[src/rtl/s_block_writer.sv]
// -----------------------------------------------------------------------------
// s_block_writer
//
// Output stage of the IDCT datapath. It reads a finished 8x8 S block
// (signed 32-bit fixed point, DP-RAM addresses 64..127) through both RAM
// ports, one horizontal pixel pair per cycle. Each entry becomes an 8-bit
// pixel by taking S[23:16] and clamping to 0..255. Each pair is packed into
// one 16-bit word and written to the SRAM frame buffer at the selected
// block position.
//
// Ports
//   CLOCK_50_I       : 50 MHz clock, single domain
//   Reset            : asynchronous active-high reset
//   WB_start         : one-cycle start request, honoured only in IDLE
//   WB_done          : one-cycle pulse after the last SRAM write
//   block_row/col    : block position (0..29 / 0..39), latched at start
//   S_read_address   : DP-RAM addresses, [0] = even column, [1] = odd column
//   S_read_data      : DP-RAM data, valid one cycle after the address
//   S_write_enable   : tied low, this block only reads the RAM
//   SRAM_address     : SRAM word address
//   SRAM_write_data  : {even-column pixel, odd-column pixel}
//   SRAM_we_n        : SRAM write enable, active low
// -----------------------------------------------------------------------------
module s_block_writer #(
    parameter logic [17:0] Y_BASE    = 18'd0,
    parameter int          ROW_WORDS = 160
) (
    input  logic            CLOCK_50_I,
    input  logic            Reset,
    input  logic            WB_start,
    output logic            WB_done,
    input  logic [4:0]      block_row,
    input  logic [5:0]      block_col,
    output logic [1:0][6:0] S_read_address,
    input  logic [1:0][31:0] S_read_data,
    output logic [1:0]      S_write_enable,
    output logic [17:0]     SRAM_address,
    output logic [15:0]     SRAM_write_data,
    output logic            SRAM_we_n
);

    localparam logic [1:0] S_IDLE = 2'd0;
    localparam logic [1:0] S_RUN  = 2'd1;
    localparam logic [1:0] S_LO_0 = 2'd2;
    localparam logic [1:0] S_LO_1 = 2'd3;

    logic [1:0]  state;
    logic [4:0]  p;          // pair counter: p[4:2] = block row, p[1:0] = packed column
    logic [4:0]  row_q;
    logic [5:0]  col_q;

    // Read-return stage: marks the cycle in which S_read_data belongs to pair rd_p.
    logic        rd_valid;
    logic [4:0]  rd_p;

    logic [17:0] wr_addr;
    logic [15:0] wr_data;

    // S value to pixel: negative -> 0, integer part above 255 -> 255,
    // otherwise the integer byte. The fraction is truncated.
    function automatic logic [7:0] to_pixel(input logic [31:0] s);
        if (s[31])
            return 8'd0;
        else if (s[30:24] != 7'd0)
            return 8'hFF;
        else
            return s[23:16];
    endfunction

    assign S_write_enable = 2'b00;

    // NOTE: every signal assigned in an always_comb gets a value on every path
    // (defaults first), otherwise synthesis infers a latch.
    always_comb begin
        S_read_address = '0;
        if (state == S_RUN) begin
            // 64 + 2p and 65 + 2p, built by concatenation.
            S_read_address[0] = {1'b1, p, 1'b0};
            S_read_address[1] = {1'b1, p, 1'b1};
        end
    end

    // {row_q, r} = block_row*8 + r and {col_q, c} = block_col*4 + c, both
    // exact. The product is formed at 18 bits, which holds the maximum 38399.
    always_comb begin
        wr_addr = Y_BASE
                + 18'({row_q, rd_p[4:2]}) * 18'(ROW_WORDS)
                + 18'({col_q, rd_p[1:0]});
        wr_data = {to_pixel(S_read_data[0]), to_pixel(S_read_data[1])};
    end

    // NOTE: sequential state uses non-blocking assignments so that every
    // register samples the values from before the clock edge.
    always_ff @(posedge CLOCK_50_I or posedge Reset) begin
        if (Reset) begin
            state   <= S_IDLE;
            p       <= 5'd0;
            row_q   <= 5'd0;
            col_q   <= 6'd0;
            WB_done <= 1'b0;
        end else begin
            WB_done <= 1'b0;
            case (state)
                S_IDLE: begin
                    if (WB_start) begin
                        row_q <= block_row;
                        col_q <= block_col;
                        p     <= 5'd0;
                        state <= S_RUN;
                    end
                end
                S_RUN: begin
                    p <= p + 5'd1;
                    if (p == 5'd31)
                        state <= S_LO_0;
                end
                S_LO_0: state <= S_LO_1;
                S_LO_1: begin
                    state   <= S_IDLE;
                    WB_done <= 1'b1;
                end
                default: state <= S_IDLE;
            endcase
        end
    end

    // p travels with the read so the write address matches the returning data.
    always_ff @(posedge CLOCK_50_I or posedge Reset) begin
        if (Reset) begin
            rd_valid <= 1'b0;
            rd_p     <= 5'd0;
        end else begin
            rd_valid <= (state == S_RUN);
            rd_p     <= p;
        end
    end

    // SRAM output register. Address and data hold their last values between writes.
    always_ff @(posedge CLOCK_50_I or posedge Reset) begin
        if (Reset) begin
            SRAM_we_n       <= 1'b1;
            SRAM_address    <= 18'd0;
            SRAM_write_data <= 16'd0;
        end else begin
            SRAM_we_n <= ~rd_valid;
            if (rd_valid) begin
                SRAM_address    <= wr_addr;
                SRAM_write_data <= wr_data;
            end
        end
    end

endmodule

[config.mk]
export PLATFORM = ihp-sg13g2
export DESIGN_NAME = s_block_writer
export DESIGN_NICKNAME = d
export VERILOG_FILES = /design/src/rtl/s_block_writer.sv
export SDC_FILE = /design/constraint.sdc
export NUM_CORES = 1
export LEC_CHECK = 0
export ABC_AREA = 1
export BUFFER_PORTS_ARGS = -buffer_cell sg13g2_buf_2
export CAP_MARGIN = 30
export CORE_AREA = 25 25 144 147
export CTS_CLUSTER_DIAMETER = 150
export DETAILED_ROUTE_END_ITERATION = 10
export DIE_AREA = 0 0 169 172
export GPL_ROUTABILITY_DRIVEN = 0
export GPL_TIMING_DRIVEN = 0
export REMOVE_ABC_BUFFERS = 1
export SETUP_SLACK_MARGIN = 0.5
export SLEW_MARGIN = 20
export SYNTH_ARGS = -nofsm -noshare
export SYNTH_HDL_FRONTEND = slang
export SYNTH_SLANG_ARGS = --single-unit
[constraint.sdc]
create_clock -name CLOCK_50_I -period 1.6 [get_ports CLOCK_50_I]
set_input_delay 0 -clock CLOCK_50_I [delete_from_list [all_inputs] [get_ports CLOCK_50_I]]
set_output_delay 0 -clock CLOCK_50_I [all_outputs]
set_load 0.1 [all_outputs]
==> results.yml, run 1 <==
synthesis:
  netlist_area_mm2: 0.00523
  synth_warnings: 1
  muxShareOfSynthArea: 0.0451
  synth_xor_area_frac: 0.0556
  synth_comb_area_leader: "simple AND/OR/NAND/NOR gates"
  synth_compound_area_frac: 0.0698
  synthCells: 328
  avgSynthCellArea_um2: 15.9
  synth-seq-area-share: 0.544
  yosysUniqueCellTypes: 26
  synthSimpleGateAreaFrac: 0.205
  ys.flop_type: "dfrbpq_1"
  ys_ff_latch: 58
floorplanning:
  floorplan.io_pins: 130
  n_tap_cell: 0
  dieArea_mm2: 0.0291
  rows: 31
  core_area_mm2: 0.0139
  start_util: 0.376
  die_width_um: 169
  die_h_um: 172
clock_network:
  insertion_delay_ns: 0.33
  path_clk_slew_ns: 0.03
  numCtsBuffers: 17
  cts_sinks: 58
  cts.htree.levels: 4
  root_buffer: "buf_4"
  clockBufferDepth: 2
  cts_tree: "built"
worst_setup_path:
  critPathKind: "reg -> reg"
  critPathRequiredTime_ns: 1.80
  critPathArrivalTime_ns: 1.54
  critPathLaunchType: "flip-flop"
  critPathMaxFanout: 4
  end_kind: "flip-flop"
power:
  leakagePower_nw: 447
  switching_share: 0.420
  p_per_area_mw_per_mm2: 1160
  p_total_mw: 8.77
  ir_drop_mv: 14.0
  power.internal_mw: 5.08
  p_clk_frac: 0.135
  p_sw_mw: 3.69
  seq_power_share: 0.364
  p_comb_frac: 0.501
final_layout:
  stdcell_area_mm2: 0.00758
  nFillCells: 804
  area_growth_pct: 45.1
  diodes: 0
  layout-drive-gt1-share: 0.312
  final_util: 0.546
  final_nets: 587
  finalNonFillerCells: 513
route:
  metal2Wirelength_um: 6040
  totalWireLength_um: 11900
  drtAntennaViolNets: 0
  detail_route.vias_per_cell: 5.11
  metal4WireLength_um: 101
  vias: 2620
  firstDrtPassIters: 4
  wl_metal3_um: 5710
  remaining_drc_errors: 0
  drtIter0Drc: 93
  post_drt_wl_per_cell_um: 23.1
sta:
  finalSetupViolCount: 0
  min_period_ns: 1.35
  min_period_over_period: 0.842
  worstMarginPinSlew_ns: 0.693
  hold_viol: 0
  fmaxAchievable_mhz: 742
  drv_fanout: 1
  rsz0062_at_grt: "true"
  drv_slew: 0
  slew_headroom: 0.724
  fin_skew_ns: 0.00291
min_path:
  hold_class: "in -> reg"
run:
  maxCapViolCount: 0
outcome:
  failed_checks: "max-fanout violations"
  outcome: "complete, but fails checks"
placement:
  place_inst: 424
  placed_area_mm2: 0.00607
  hpwlAfterDp_um: 8410
  portBuffers: 92
global_routing:
  gr-total-overflow: 0
  grt_pass1_wl_um: 17400
  antenna_found_initial: 0
  grt_pass1_vias: 2685
  grt_max_degree: 17
  track_usage: 0.0548
==> area by class of cell <==
| cell class | count | area, um^2 | area share |
|---|---|---|---|
| multi-input cells | 202 | 2040 | 0.269 |
| clock buffers | 17 | 392 | 0.0517 |
| tie cells | 5 | 36.3 | 0.00478 |
| flip-flops and latches | 58 | 2860 | 0.377 |
| inverters | 49 | 279 | 0.0368 |
| repair buffers | 176 | 1940 | 0.256 |
| clock inverters | 6 | 32.7 | 0.00431 |
==> registers in the layout (all words and copies together) (netlist names) <==
register and cells:
SRAM_write_data 16, col_q 6, SRAM_address 16, SRAM_we_n 1
p 5, state 2, row_q 5, WB_done 1
rd_p 5, rd_valid 1
==> kinds of logic after synthesis <==
| group | Yosys count |
|---|---|
| xor gates and xnor gates | 20 |
| DFF | 58 |
| muxes | 13 |
| and+or+nand+nor | 130 |
| buffers and inverters | 67 |
| other | 1 |
| AOI/OAI and AO/OA | 39 |
==> power groups by stage <==
stage	Clock [mW]	Combinational [mW]	Sequential, mW
after floorplan	0	1.63	4.54
after global placement	0	3.68	3.26
after detailed placement	0	3.84	3.19
after CTS	1.22	4.19	3.20
after global routing	1.28	4.70	3.26
final	1.18	4.40	3.19
==> worst max-delay path, stage by stage (launching register included) <==
cell	delay (ns)
dfrbpq_2	0.20
xor2_1	0.15
xnor2_1	0.12
inv_2	0.05
nor2_2	0.07
buf_1	0.08
buf_1	0.07
buf_1	0.07
buf_1	0.07
buf_1	0.07
buf_2	0.07
inv_2	0.03
nand2_1	0.03
nand3_1	0.08
o21ai_1	0.05
==> routing by layer <==
layer,track usage,part of all wire
Metal5,0,0
Metal3,0.0944,0.48
Metal4,0,0.0085
Metal2,0.129,0.51
==> cells in the final DEF (no fill, tap or decap), drive strengths merged, types with 5 or more instances in the layout <==
master,instances
xor2,6
nand3,11
a21oi,9
tielo,5
o21ai,28
nor2,28
nand2,53
dlygate4sd3,30
dfrbpq,58
nor2b,5
buf,163
inv,55
mux2,13
nand2b,21
xnor2,14
nor3,6
==> cell usage after synthesis, types with 2 or more instances <==
cell type  instances  area [um^2]
buf_1             17          123
nor3_1             6         54.4
xor2_1             6         87.1
o21ai_1           28          254
nor2b_1            4         36.3
nand2_1           51          370
and2_1             2         18.1
a21oi_1            8         72.6
nand2b_1          21          191
inv_2              2         14.5
xnor2_1           14          203
dfrbpq_1          58         2840
nand2_2            2         21.8
mux2_1            13          236
or4_1              2         29.0
inv_1             47          256
nor4_1             2         21.8
nor2_1            25          181
nor2_2             3         32.7
nand3_1           11         99.8
==> timing repair <==
| item | CTS | global route |
|---|---|---|
| endpoints found under the setup margin | 43 | 43 |
| setup buffers | 25 | 11 |
| hold buffers | 30 | 0 |
| resized for setup | 44 | 29 |
| hold endpoints to repair | 31 | 0 |
| pin swaps | 17 | 19 |
==> metrics by stage <==
step           worst slack [ns]  hold WS, ns  setup TNS, ns
4_1_cts                   0.299       0.0112              0
2_1_floorplan             -2.65       0.0994         -31.98
3_5_place_dp              0.106        0.168              0
6_report                  0.252       0.0264              0
3_3_place_gp             -0.228        0.167          -6.21
5_1_grt                   0.125       0.0273              0
==> worst paths after layout <==
path,startpoint,to,depth (start not counted),slack (ns)
worst max-delay path,row_q[0],SRAM_address[9],14,0.25
worst min-delay path,S_read_data[56],SRAM_write_data[5],5,0.03
worst max register to register,row_q[0],SRAM_address[9],14,0.25
worst min register to register,p[2],rd_p[2],0,0.20
max in group asynchronous,Reset,state[1],5,1.04
min in group asynchronous,Reset,SRAM_write_data[10],3,0.22
Power figures use the tool's default switching activity.
==> run 2: changes to the inputs <==
Clock period 1.6 ns to 1.4 ns, I/O delays scaled along.
==> run 2 against run 1 <==
The flow still finishes with violations (max-fanout violations). Combinational power grew 38%. Maximum frequency shrank 2.2%. Via count grew 9.1%. Largest cell class unchanged. Largest power group unchanged. Highest routed layer is now Metal5.
==> results.yml, run 2 (synthesis gave the netlist of run 1 again) <==
global_routing:
  grt_max_degree: 17
  gr-total-overflow: 0
  track_usage: 0.0589
  grt_pass1_vias: 2811
  grt_pass1_wl_um: 18800
  antenna_found_initial: 0
worst_setup_path:
  critPathRequiredTime_ns: 1.60
  r2r_slack_ns: 0.02
  ff2ff_path_depth: 14
  end_kind: "flip-flop"
  critPathLaunchType: "flip-flop"
  rr_endpoint: "SRAM_address[9]"
  r2r_start: "row_q[0]"
  critPathKind: "reg -> reg"
  critPathMaxFanout: 4
  critPathArrivalTime_ns: 1.57
min_path:
  min_to: "SRAM_write_data[11]"
  hold_class: "in -> reg"
  min_path_cells: 5
  min-delay-start: "S_read_data[25]"
power:
  p_comb_frac: 0.548
  ir_drop_mv: 14.8
  p_clk_frac: 0.123
  p_sw_mw: 4.51
  seq_power_share: 0.329
  p_per_area_mw_per_mm2: 1310
  power.internal_mw: 6.57
  leakagePower_nw: 419
  p_total_mw: 11.1
  switching_share: 0.407
route:
  firstDrtPassIters: 4
  drtIter0Drc: 98
  totalWireLength_um: 13200
  vias: 2859
  detail_route.vias_per_cell: 5.13
  post_drt_wl_per_cell_um: 23.7
  drtAntennaViolNets: 0
  remaining_drc_errors: 0
sta:
  rsz0062_at_grt: "true"
  min_period_over_period: 0.984
  drv_slew: 0
  fin_skew_ns: 0.00330
  worstMarginPinSlew_ns: 0.563
  whs_ns: 0.00202
  worst_slack_ns: 0.0223
  fmaxAchievable_mhz: 726
  hold_viol: 0
  finalSetupTns_ns: 0
  min_period_ns: 1.38
  slew_headroom: 0.776
  finalSetupViolCount: 0
  drv_fanout: 1
final_layout:
  stdcell_area_mm2: 0.00847
  area_growth_pct: 62.1
  reg_top3: "SRAM_address x16, SRAM_write_data x16, col_q x6"
  final_common_cell: "buf_2"
  diodes: 0
  final_nets: 631
  final_cell_mix: "buf_2 (88), buf_1 (70), dfrbpq_1 (49), inv_1 (48), buf_8 (38)"
  layout-drive-gt1-share: 0.364
floorplanning:
  die_width_um: 169
  floorplan.io_pins: 130
  die_h_um: 172
  dieArea_mm2: 0.0291
  core_area_mm2: 0.0139
  start_util: 0.376
  n_tap_cell: 0
  rows: 31
clock_network:
  root_buffer: "buf_4"
  clockBufferDepth: 2
  cts_sinks: 58
  insertion_delay_ns: 0.33
  cts.htree.levels: 4
  path_clk_slew_ns: 0.03
  numCtsBuffers: 17
  cts_tree: "built"
placement:
  portBuffers: 92
  hpwlAfterDp_um: 8410
  dp_slack_ns: -0.0938
  placed_area_mm2: 0.00607
outcome:
  outcome: "complete, but fails checks"
  failed_checks: "max-fanout violations"
run:
  maxCapViolCount: 0
[run 2: worst max path at each step]
stage                    endpoint     start  depth (start not counted)  slack (ns)
4_1_cts          SRAM_address[14]  row_q[0]                         13         0.1
6_report          SRAM_address[9]  row_q[0]                         14        0.02
2_1_floorplan                p[1]  state[0]                          5       -2.85
3_5_place_dp             row_q[3]  state[0]                          7       -0.09
3_3_place_gp   SRAM_write_data[8]  rd_valid                          4       -0.43
5_1_grt           SRAM_address[9]  row_q[0]                         14        -0.1
[run 2: critical path, cell delays in order, from the launching register on]
cell and delay (ns):
dfrbpq_2 0.20, xor2_1 0.15, xnor2_1 0.13, inv_2 0.05
nor2_2 0.07, buf_1 0.08, buf_1 0.07, buf_1 0.07
buf_1 0.07, buf_1 0.08, buf_2 0.10, inv_4 0.03
nand2_2 0.03, nand3_1 0.07, o21ai_1 0.05
[run 2: layer usage]
metal	up-vias	wire, um	GRT usage
Metal3	51	5930	0.0973
Metal4	2	353	0
Metal5	-	7	0
Metal1	1521	-	-
Metal2	1285	6900	0.144
[run 2: power by group through the flow]
stage | Combinational (mW) | Clock (mW) | Sequential (mW)
after floorplan | 1.79 | 0 | 5.16
after global placement | 4.20 | 0 | 3.72
after detailed placement | 4.38 | 0 | 3.65
after CTS | 5.35 | 1.39 | 3.65
after global routing | 6.44 | 1.47 | 3.72
final | 6.08 | 1.36 | 3.65
[run 2: timing repair]
action,in CTS,in global routing
pin swaps,25,30
setup endpoints to repair,57,54
endpoints found under the hold margin,29,2
hold buffers,30,2
gates resized for setup,87,48
setup buffers,57,21
[run 2: area by class of cell]
type / instances / area, um^2
flip-flops and latches: 58 / 2860
clock inverters: 6 / 32.7
tie cells: 5 / 36.3
clock buffers: 17 / 392
inverters: 49 / 298
repair buffers: 220 / 2710
multi-input cells: 202 / 2140
fillers: 719 / 5420
[run 2: metrics by stage]
stage,utilization,std cells
floorplan,-,314
global placement,0.428,406
detailed placement,0.437,424
CTS,0.567,534
global route,0.610,557
finish,0.610,557
